===== src/rtl/writeback_module.sv =====
// writeback_module: final pipeline stage (data-memory access plus register writeback).
// Non-memory results are written back one cycle after capture. Loads and stores run a
// req/ack transaction while stall_out freezes the upstream stages.
// Build option: define WB_SUBWORD_EN to enable half/byte accesses with sign/zero extension.
// Without it every access is a full word and only word alignment is checked.
module writeback_module #(
    parameter int BUNDLE_W = 7,
    parameter int ADDR_W   = 32
) (
    input  logic                clk,
    input  logic                reset,
    input  logic                valid_in,
    input  logic [BUNDLE_W-1:0] bundle_in,
    input  logic [31:0]         alu_result_in,
    input  logic [31:0]         store_data_in,
    input  logic [31:0]         pc_seq_2_in,
    input  logic [4:0]          reg_write_dest_in,
    output logic                stall_out,
    output logic                mem_req_out,
    output logic                mem_we_out,
    output logic [ADDR_W-1:0]   mem_addr_out,
    output logic [31:0]         mem_wdata_out,
    output logic [3:0]          mem_be_out,
    input  logic                mem_ack_in,
    input  logic [31:0]         mem_rdata_in,
    output logic                reg_write_en_out,
    output logic [4:0]          reg_write_dest_out,
    output logic [31:0]         reg_write_data_out,
    output logic                misalign_out
);

    localparam logic [1:0] SZ_WORD = 2'b00;
    localparam logic [1:0] SZ_HALF = 2'b01;
    localparam logic [1:0] SZ_BYTE = 2'b10;

    typedef enum logic [0:0] {IDLE = 1'b0, MEM = 1'b1} state_t;

    state_t      state;
    state_t      state_next;

    logic        is_load;
    logic        is_mem;
    logic        capture;
    logic        misaligned;
    logic        mem_go;
    logic        ack_take;
    logic [1:0]  lane;
    logic [1:0]  size;
    logic        load_unsigned;

    // load context held across the memory transaction
    logic        wen_p1;
    logic        load_p1;
    logic [4:0]  dest_p1;
    logic [1:0]  size_p1;
    logic [1:0]  lane_p1;
    logic        uns_p1;

    // Size 11 falls into the default (word) branch of every helper below.
    function automatic logic is_misaligned(input logic [1:0] sz, input logic [1:0] ln);
        case (sz)
            SZ_HALF: is_misaligned = ln[0];
            SZ_BYTE: is_misaligned = 1'b0;
            default: is_misaligned = |ln;
        endcase
    endfunction

    function automatic logic [3:0] lane_be(input logic [1:0] sz, input logic [1:0] ln);
        case (sz)
            SZ_HALF: lane_be = ln[1] ? 4'b1100 : 4'b0011;
            SZ_BYTE: lane_be = 4'b0001 << ln;
            default: lane_be = 4'b1111;
        endcase
    endfunction

    function automatic logic [31:0] lane_wdata(input logic [1:0] sz, input logic [31:0] sd);
        case (sz)
            SZ_HALF: lane_wdata = {2{sd[15:0]}};
            SZ_BYTE: lane_wdata = {4{sd[7:0]}};
            default: lane_wdata = sd;
        endcase
    endfunction

    function automatic logic [31:0] load_extract(input logic [1:0] sz, input logic [1:0] ln,
                                                 input logic uns, input logic [31:0] rdata);
        logic signed [15:0] half_s;
        logic signed [7:0]  byte_s;
        logic signed [31:0] ext;
        half_s = ln[1] ? rdata[31:16] : rdata[15:0];
        byte_s = rdata[{ln, 3'b000} +: 8];
        case (sz)
            SZ_HALF: begin
                ext = 32'(half_s);
                if (uns) ext[31:16] = '0;
            end
            SZ_BYTE: begin
                ext = 32'(byte_s);
                if (uns) ext[31:8] = '0;
            end
            default: ext = rdata;
        endcase
        load_extract = ext;
    endfunction

    // mem_write wins if both memory bits are set, so a load is read-only.
    assign is_load = bundle_in[1] & ~bundle_in[2];
    assign is_mem  = bundle_in[1] | bundle_in[2];
    assign lane    = alu_result_in[1:0];

`ifdef WB_SUBWORD_EN
    assign size          = bundle_in[5:4];
    assign load_unsigned = bundle_in[6];
`else
    // Size and signedness bits are don't-care when only word accesses exist.
    logic unused_subword_bits;
    assign unused_subword_bits = ^bundle_in[6:4];
    assign size          = SZ_WORD;
    assign load_unsigned = 1'b0;
`endif

    assign capture    = (state == IDLE) && valid_in;
    assign misaligned = is_misaligned(size, lane);
    assign mem_go     = capture && is_mem && !misaligned;
    assign ack_take   = (state == MEM) && mem_ack_in;

    // state register
    always_ff @(posedge clk) begin
        if (reset) state <= IDLE;
        else       state <= state_next;
    end

    // next state: enter MEM on an aligned memory op, leave on ack
    always_comb begin
        state_next = state;
        case (state)
            IDLE:    if (mem_go) state_next = MEM;
            MEM:     if (mem_ack_in) state_next = IDLE;
            default: state_next = IDLE;
        endcase
    end

    // request and stall are high for exactly the cycles spent in MEM
    always_comb begin
        mem_req_out = (state == MEM);
        stall_out   = (state == MEM);
    end

    // transaction fields, frozen for the whole outstanding request
    always_ff @(posedge clk) begin
        if (reset) begin
            mem_we_out    <= 1'b0;
            mem_addr_out  <= '0;
            mem_wdata_out <= '0;
            mem_be_out    <= '0;
        end else if (mem_go) begin
            mem_we_out    <= bundle_in[2];
            mem_addr_out  <= {alu_result_in[ADDR_W-1:2], 2'b00};
            mem_wdata_out <= lane_wdata(size, store_data_in);
            mem_be_out    <= lane_be(size, lane);
        end
    end

    // ---- stage p1: capture load context for use when the ack arrives ----
    always_ff @(posedge clk) begin
        if (capture) begin
            wen_p1  <= bundle_in[0] && (reg_write_dest_in != 5'd0);
            load_p1 <= is_load;
            dest_p1 <= reg_write_dest_in;
            size_p1 <= size;
            lane_p1 <= lane;
            uns_p1  <= load_unsigned;
        end
    end

    // ---- writeback outputs: strobe and misalign are single-cycle pulses ----
    always_ff @(posedge clk) begin
        if (reset) begin
            reg_write_en_out   <= 1'b0;
            reg_write_dest_out <= '0;
            reg_write_data_out <= '0;
            misalign_out       <= 1'b0;
        end else begin
            reg_write_en_out <= 1'b0;
            misalign_out     <= 1'b0;
            if (capture && !is_mem) begin
                reg_write_en_out   <= bundle_in[0] && (reg_write_dest_in != 5'd0);
                reg_write_dest_out <= reg_write_dest_in;
                reg_write_data_out <= bundle_in[3] ? pc_seq_2_in : alu_result_in;
            end else if (capture && misaligned) begin
                misalign_out <= 1'b1;
            end else if (ack_take && load_p1) begin
                reg_write_en_out   <= wen_p1;
                reg_write_dest_out <= dest_p1;
                reg_write_data_out <= load_extract(size_p1, lane_p1, uns_p1, mem_rdata_in);
            end
        end
    end

endmodule

===== config.mk =====
export PLATFORM = asap7
export DESIGN_NAME = writeback_module
export DESIGN_NICKNAME = d
export VERILOG_FILES = /design/src/rtl/writeback_module.sv
export SDC_FILE = /design/constraint.sdc
export NUM_CORES = 1
export LEC_CHECK = 0
export BUFFER_PORTS_ARGS = -buffer_cell BUFx4_ASAP7_75t_R
export CORE_ASPECT_RATIO = 1.25
export CORE_MARGIN = 1
export CORE_UTILIZATION = 45
export CORNER = TC
export CTS_CLUSTER_DIAMETER = 25
export CTS_CLUSTER_SIZE = 24
export DETAILED_ROUTE_END_ITERATION = 10
export GPL_TIMING_DRIVEN = 1
export PLACE_DENSITY = 0.9
export REMOVE_ABC_BUFFERS = 1
export SLEW_MARGIN = 20
export SYNTH_ARGS = -nofsm -noshare
export SYNTH_HDL_FRONTEND = slang
export SYNTH_SLANG_ARGS = --single-unit

===== constraint.sdc =====
# times in ps, capacitances in fF
create_clock -name clk -period 220 [get_ports clk]
set_clock_uncertainty 10 [all_clocks]
set_input_delay 0 -clock clk [delete_from_list [all_inputs] [get_ports clk]]
set_output_delay 0 -clock clk [all_outputs]
set_load 2 [all_outputs]

==> results.md, run 1 <==
* Largest net degree at the start of global routing at 81
* Yosys warns at 1
* Clk sinks at 111
* Gr usage total at 13.4%
* F_max at 3950 MHz
* Clock root buffer: BUFx4
* Status: finished, violations left
* CP Class: register to register
* I/O pin total at 254
* CP Launch Type: register
* M3 routed WL at ~1.6 mm
* N_diodes at 0
* R2R Setup Slk at -33 ps
* GPL Wtd Cong at 0.546
* Commonest cells in the synthesized netlist: 111 x DFFHQNx1, 110 x INVx1, 97 x AO21x1
* Failing checks: negative setup slack
* Seq cells post-synth at 111
* Drc violations at 0
* Clock-pin slew on the worst setup and hold paths at 35 ps
* Antenna Nets Post-Route at 0
* Start of the worst register-to-register path: mem_req_out
* Clock period minus worst slack at 253 ps
* Period utilisation layout at 115%
* Part of the Yosys area used for sequential elements at 41.5%
* Yosys top cell area share at 41.5%
* Share of cells above drive strength 1 at 65.3%
* Core Rows at 54
* Total CTS buffers at 9
* CP arrival at 299 ps
* Tot Pwr at 1.42 mW
* Hold Startpoint: valid_in
* Vias in the first global route at a little under 8,000
* DRT M2 WL at 873 um
* Pleak at between 100 and 150 nW
* CP Max Fanout at 18
* Initial Util at 45.7%
* Worst Hold Class: primary input to register
* Mean routed wirelength per cell at 2.26 um
* CTS tree: built
* Mapped Avg Cell Area at 0.121 um^2
* Layout Cells excl Fill at 1,324
* CTS max path bufs at 2
* Drt initial violations at 172
* WL M4 at around 350 um
* Register area at 32.4 um^2
* Final WS setup at -33.1 ps
* Footprint of the multi-input gates at about 37 um^2
* Final HPWL DP at 1.50 mm
* Final setup fails at 103
* Worst R2R Path Depth at 6
* Leading area contributor after synthesis: DFFHQNx1
* Fillers at 606
* DR pass1 iterations at 4
* Hold Crit Depth at 5
* RSZ-0062 raised after global routing: true
* Required @ worst endpoint at 266 ps
* Worst Tran Pin Value at ~81 ps
* Hold Path Sink: misalign_out
* Peak supply drop at around 5.0 mV
* Mapped cell area at 78.0 um^2
* Max incr delay on CP at about 65 ps
* Post-synth ARST share at 0%
* Routed WL at ~3.0 mm
* Overflow after GRT at 0
* PwrDens at ~11,000 nW/um^2
* Layout net count at between 1,000 and 1,500
* Die area at 230 um^2
* Worst path slowest cell: DFFHQNx1
* Vias at a little under 9,000
* Chip height at between 15 and 20 um
* Syn Inst Count at about 650
* Sequence of cells on the critical path: NAND2x1, OR3x2, BUFx6f, BUFx6f, NAND2x1, OA211x2
* Port bufs at 248
* Avg Vias per Cell at 6.62
* Final Hold Fails at 0
* Reg-to-reg endpoint: mem_addr_out[23]
* Leading cell type by number of instances after synthesis: DFFHQNx1
* Area growth, synth to finish at 72.0%
* Slew headroom at 74.8%
* Slew Limit Fails at 0
* Cell variety after synth at 25
* Max_cap viols at 0
* Worst setup EP type: register
* Width of the die at 13.8 um
* Htree depth at 3
* Ranking of synthesized cells by area: DFFHQNx1 41%, AO21x1 11%, OA211x2 9.4%
* Ys flop type: DFFHQNx1
* Placed cells at 981
* Core ar. at approximately 170 um^2
* Worst-Skew Late Latency at roughly 70 ps
* First-pass GRT wire length at ~4 mm
-- area by class of cell --
| type | instances | share of cell area [%] |
|---|---|---|
| repair buffers | 606 | 41.0 |
| multi-input cells | 371 | 27.7 |
| flip-flops and latches | 111 | 24.1 |
| inverters | 110 | 3.63 |
| well taps | 108 | 2.35 |
| clock buffers | 14 | 1.12 |
| clock inverters | 2 | 0.109 |
| tie cells | 2 | 0.0652 |
-- registers in the layout, indices dropped and copies added, names as in the netlist --
name                cells
dest_p1                 5
load_p1                 1
mem_addr_out           30
mem_be_out              1
mem_req_out             1
mem_wdata_out          32
mem_we_out              1
misalign_out            1
reg_write_data_out     32
reg_write_dest_out      5
reg_write_en_out        1
wen_p1                  1
-- critical path: cells and delay by family (launching register included) --
family / cells / cell delay (ps)
buffers and inverters: 2 / 54
AOI/OAI and AO/OA: 1 / 30
DFF: 1 / 65
and+or+nand+nor: 3 / 74
-- kinds of logic after synthesis --
| group | share of synthesized area, % |
|---|---|
| other | 0.0560 |
| buffers and inverters | 12.9 |
| AO/OA/AOI/OAI | 28.0 |
| AND/OR/NAND/NOR | 17.6 |
| flip-flops | 41.5 |
-- metrics by stage --
step | utilization, % | setup slack [ps] | setup TNS, ps | cell area [um^2] | hold slack [ps]
floorplan | - | -528 | -40780 | 72.8 | -15.3
global placement | 61.6 | -21.1 | -1364 | 105 | 17.5
detailed placement | 61.6 | -26.9 | -1746 | 105 | 18.1
CTS | 72.8 | -15.9 | -1040 | 124 | -23.5
global route | 78.6 | -35.7 | -2661 | 134 | -0.249
finish | 78.6 | -33.1 | -2367 | 134 | 0.643
-- where the power goes --
part / leakage, nW / switching (mW) / internal, mW
Combinational: 116 / 0.166 / 0.273
Sequential: 24.7 / 0.0211 / 0.633
Clock: 1.94 / 0.200 / 0.123
Total: 143 / 0.387 / 1.03
-- layer usage --
metal | vias to the layer above | part of all wire [%] | track usage (%)
M7 | - | 0 | 0
M6 | 0 | 0 | 0
M5 | 0 | 6.5 | 5.71
M4 | 189 | 12 | 4.33
M3 | 821 | 53 | 28.7
M2 | 4511 | 29 | 26.4
M1 | 3240 | - | -
-- cells in the final DEF (no fill, tap or decap), types with 18 or more instances in the layout --
master / instances
AO21x1: 97
BUFx6f: 21
OA211x2: 63
DFFHQNx1: 111
AND3x1: 34
NAND2x2: 18
NAND2x1: 55
INVx1: 108
BUFx2: 313
AND2x2: 34
BUFx4: 256
OA21x2: 44
-- worst max path at each step --
stage	start	end	slack, ps	cells past startpoint
3_3_place_gp	mem_req_out	reg_write_data_out[30]	-21	6
4_1_cts	mem_req_out	mem_addr_out[9]	-16	6
5_1_grt	mem_req_out	mem_wdata_out[20]	-36	6
2_1_floorplan	mem_req_out	mem_addr_out[10]	-528	3
3_5_place_dp	mem_req_out	reg_write_data_out[30]	-27	6
6_report	mem_req_out	mem_addr_out[23]	-33	6
-- repair_timing --
item	4_1_cts	5_1_grt
setup buffers	5	1
cloned	7	4
pin swaps	14	16
gates resized for setup	42	26
setup endpoints to repair	101	105
endpoints found under the hold margin	110	96
hold buffers	203	109
Power figures use the tool's default switching activity.
==> run 2: changes to the inputs <==
Settings changed: CORE_UTILIZATION 45 to 50, PLACE_DENSITY 0.9 to 0.94.
Clock period 220 ps to 255 ps, I/O delays scaled along.
==> results.md, run 2 (synthesis results as in run 1) <==
* Worst R2R Path Depth at 6 (unchanged)
* Antenna Nets Post-Route at 0 (unchanged)
* Routed WL at 3.18 mm (+6.2%)
* Vias at 9,087 (+3.7%)
* Internal power at 0.933 mW (-9.3%)
* Largest net degree at the start of global routing at 68 (-16%)
* Worst Tran Pin Value at 132 ps (+51.7 ps)
* WL M4 at 413 um (+18%)
* CP Buf/Inv Count at 2 (unchanged)
* Worst path slowest cell: DFFHQNx1
* Crit path depth at 6 (unchanged)
* Vias in the first global route at 7,620 (-3.3%)
* Most used cell, CP: NAND2x1
* Final setup fails at 85 (-17%)
* Core Rows at 51 (-5.6%)
* CP Launch Type: register
* M3 Usage GRT at 30.9% (+2.3 points)
* Reg-to-reg endpoint: mem_addr_out[30]
* Worst-Skew Late Latency at 70 ps (about the same)
* Slew headroom at 58.6% (-16 points)
* CP endpoint: mem_addr_out[30]
* Status: finished, violations left
* Avg Vias per Cell at 6.86 (+3.7%)
* Pleak at 140 nW (-1.9%)
* Fillers at 435 (-28%)
* Crit-path leading delay family: simple AND/OR/NAND/NOR gates
* Worst setup EP type: register
* Gr usage total at 14.7% (+1.3 points)
* Width of the die at 13.2 um (-4.4%)
* Peak supply drop at 7.05 mV (+42%)
* Clock root buffer: BUFx4
* Most frequent cells in the layout: 336 x BUFx2, 257 x BUFx4, 111 x DFFHQNx1
* Die area at 210 um^2 (-8.7%)
* Clock period minus worst slack at 272 ps (+18.5 ps)
* Total CTS buffers at 9 (unchanged)
* Max incr delay on CP at 69 ps (+5 ps)
* Area growth, synth to finish at 71.0%
* Chip height at 16.0 um (-4.5%)
* First-pass GRT wire length at 3.97 mm (+0.25%)
* Failing checks: negative setup slack
* Sequence of cells on the critical path: NAND2x1, OR3x2, BUFx6f, BUFx12f, NAND2x1, OA211x2
* Final Cell Area at 133 um^2 (-0.60%)
* Footprint of the multi-input gates at 36.3 um^2 (-2.3%)
* Htree depth at 3 (unchanged)
* M3 routed WL at 1.65 mm (+4.6%)
* Max_cap viols at 0 (unchanged)
* CTS max path bufs at 2 (unchanged)
* Crit. Startpoint: mem_req_out
* CTS tree: built
* Final Hold Fails at 0 (unchanged)
* Slew Limit Fails at 0 (unchanged)
* Gr busiest metal: M3
* Period utilisation layout at 106% (-8.5 points)
* Final HPWL DP at 1.50 mm (about the same)
* RSZ-0062 raised after global routing: true
* Final WS setup at -16.5 ps (+16.5 ps)
* N_diodes at 0 (unchanged)
* Largest registers: mem_wdata_out x32, reg_write_data_out x32, mem_addr_out x30
* M4 Use GR at 4.95% (+0.62 points)
* Clk sinks at 111 (unchanged)
* Worst Hold Class: primary input to register
* Sw frac at 27.8% (+0.42 points)
* Flop pwr share at 43.7% (-2.5 points)
* Combinational share of power at 29.3% (-1.7 points)
* Overflow after GRT at 0 (unchanged)
* Post-layout util at 87.1% (+8.5 points)
* Commonest non-fill, non-tap cell in the layout: BUFx2
* PwrDens at 9680 nW/um^2 (-8.2%)
* Core ar. at 153 um^2 (-10%)
* Tot Pwr at 1.29 mW (-8.8%)
* Start of the worst register-to-register path: mem_req_out
* Post-Place Cell Area at 104 um^2 (-0.97%)
* F_max at 3680 MHz (-6.8%)
* Clock power share at 27.0% (+4.2 points)
* Drt initial violations at 177 (+2.9%)
* Port bufs at 248 (unchanged)
* CP Max Fanout at 11 (-7)
* R2R Setup Slk at -17 ps (+17 ps)
* Share of cells above drive strength 1 at 64.7% (-0.57 points)
* DRT M2 WL at 889 um (+1.8%)
* Drc violations at 0 (unchanged)
* Required @ worst endpoint at 302 ps (+36 ps)
* Register area at 32.4 um^2 (unchanged)
* Initial Util at 51.0% (+5.3 points)
* CP Class: register to register
* Mean routed wirelength per cell at 2.40 um (+6.2%)
* DR pass1 iterations at 4 (unchanged)
* Clock-pin slew on the worst setup and hold paths at 35 ps (about the same)
* P_sw at 0.359 mW (-7.4%)
* I/O pin total at 254 (unchanged)
* CP arrival at 318 ps (+20 ps)
* Layout net count at 1,361 (+0.44%)
* GR M2 Demand/Resource at 28.6% (+2.2 points)
* GPL Wtd Cong at 0.561 (+2.7%)
[run 2: worst min path at each step]
stage	start	end	slack [ps]	cells after the start
finish	store_data_in[0]	mem_wdata_out[0]	6	5
global route	store_data_in[0]	mem_wdata_out[0]	2	5
CTS	mem_rdata_in[27]	reg_write_data_out[27]	-26	4
detailed placement	reset	mem_be_out[0]	18	2
global placement	reset	mem_be_out[0]	17	2
floorplan	reset	mem_be_out[0]	-15	1
[run 2: area by class of cell]
class | instances | share of cell area, %
Timing Repair Buffer | 614 | 40.8
Tie cell | 2 | 0.0656
Multi-Input combinational cell | 369 | 27.2
Clock buffer | 11 | 1.34
Sequential cell | 111 | 24.3
Tap cell | 102 | 2.23
Clock inverter | 5 | 0.535
Inverter | 110 | 3.64
[run 2: power groups by stage]
| stage | logic (mW) | registers (mW) | clock network (mW) |
|---|---|---|---|
| floorplan | 0.144 | 0.582 | 0 |
| global placement | 0.259 | 0.584 | 0 |
| detailed placement | 0.262 | 0.584 | 0 |
| CTS | 0.316 | 0.562 | 0.343 |
| global route | 0.388 | 0.566 | 0.358 |
| finish | 0.378 | 0.565 | 0.349 |
[run 2: per-layer routing]
layer | share of wire [%] | vias up
M5 | 7.1 | 0
M1 | - | 3250
M3 | 52 | 1001
M2 | 28 | 4609
M7 | 0 | -
M6 | 0 | 0
M4 | 13 | 227
[run 2: worst reg2reg max path: stages (launching register included)]
cell and delay (ps):
DFFHQNx1 69, NAND2x1 24, OR3x2 50, BUFx6f 30, BUFx12f 28, NAND2x1 16, OA211x2 32
[run 2: repair_timing]
item                       in CTS  in global routing
resized for setup               0                 24
setup buffers                   0                  4
hold buffers                  199                139
hold endpoints to repair      111                 95
setup endpoints to repair       0                 56
[run 2: per-stage QoR]
stage	setup WS [ps]	instances	hold WS, ps	TNS [ps]
4_1_cts	1.36	1179	-26.4	0
2_1_floorplan	-493	592	-15.3	-36895
3_3_place_gp	13.4	964	17.4	0
5_1_grt	-17.7	1324	1.93	-865
3_5_place_dp	3.67	964	18.4	0
6_report	-16.5	1324	5.80	-605
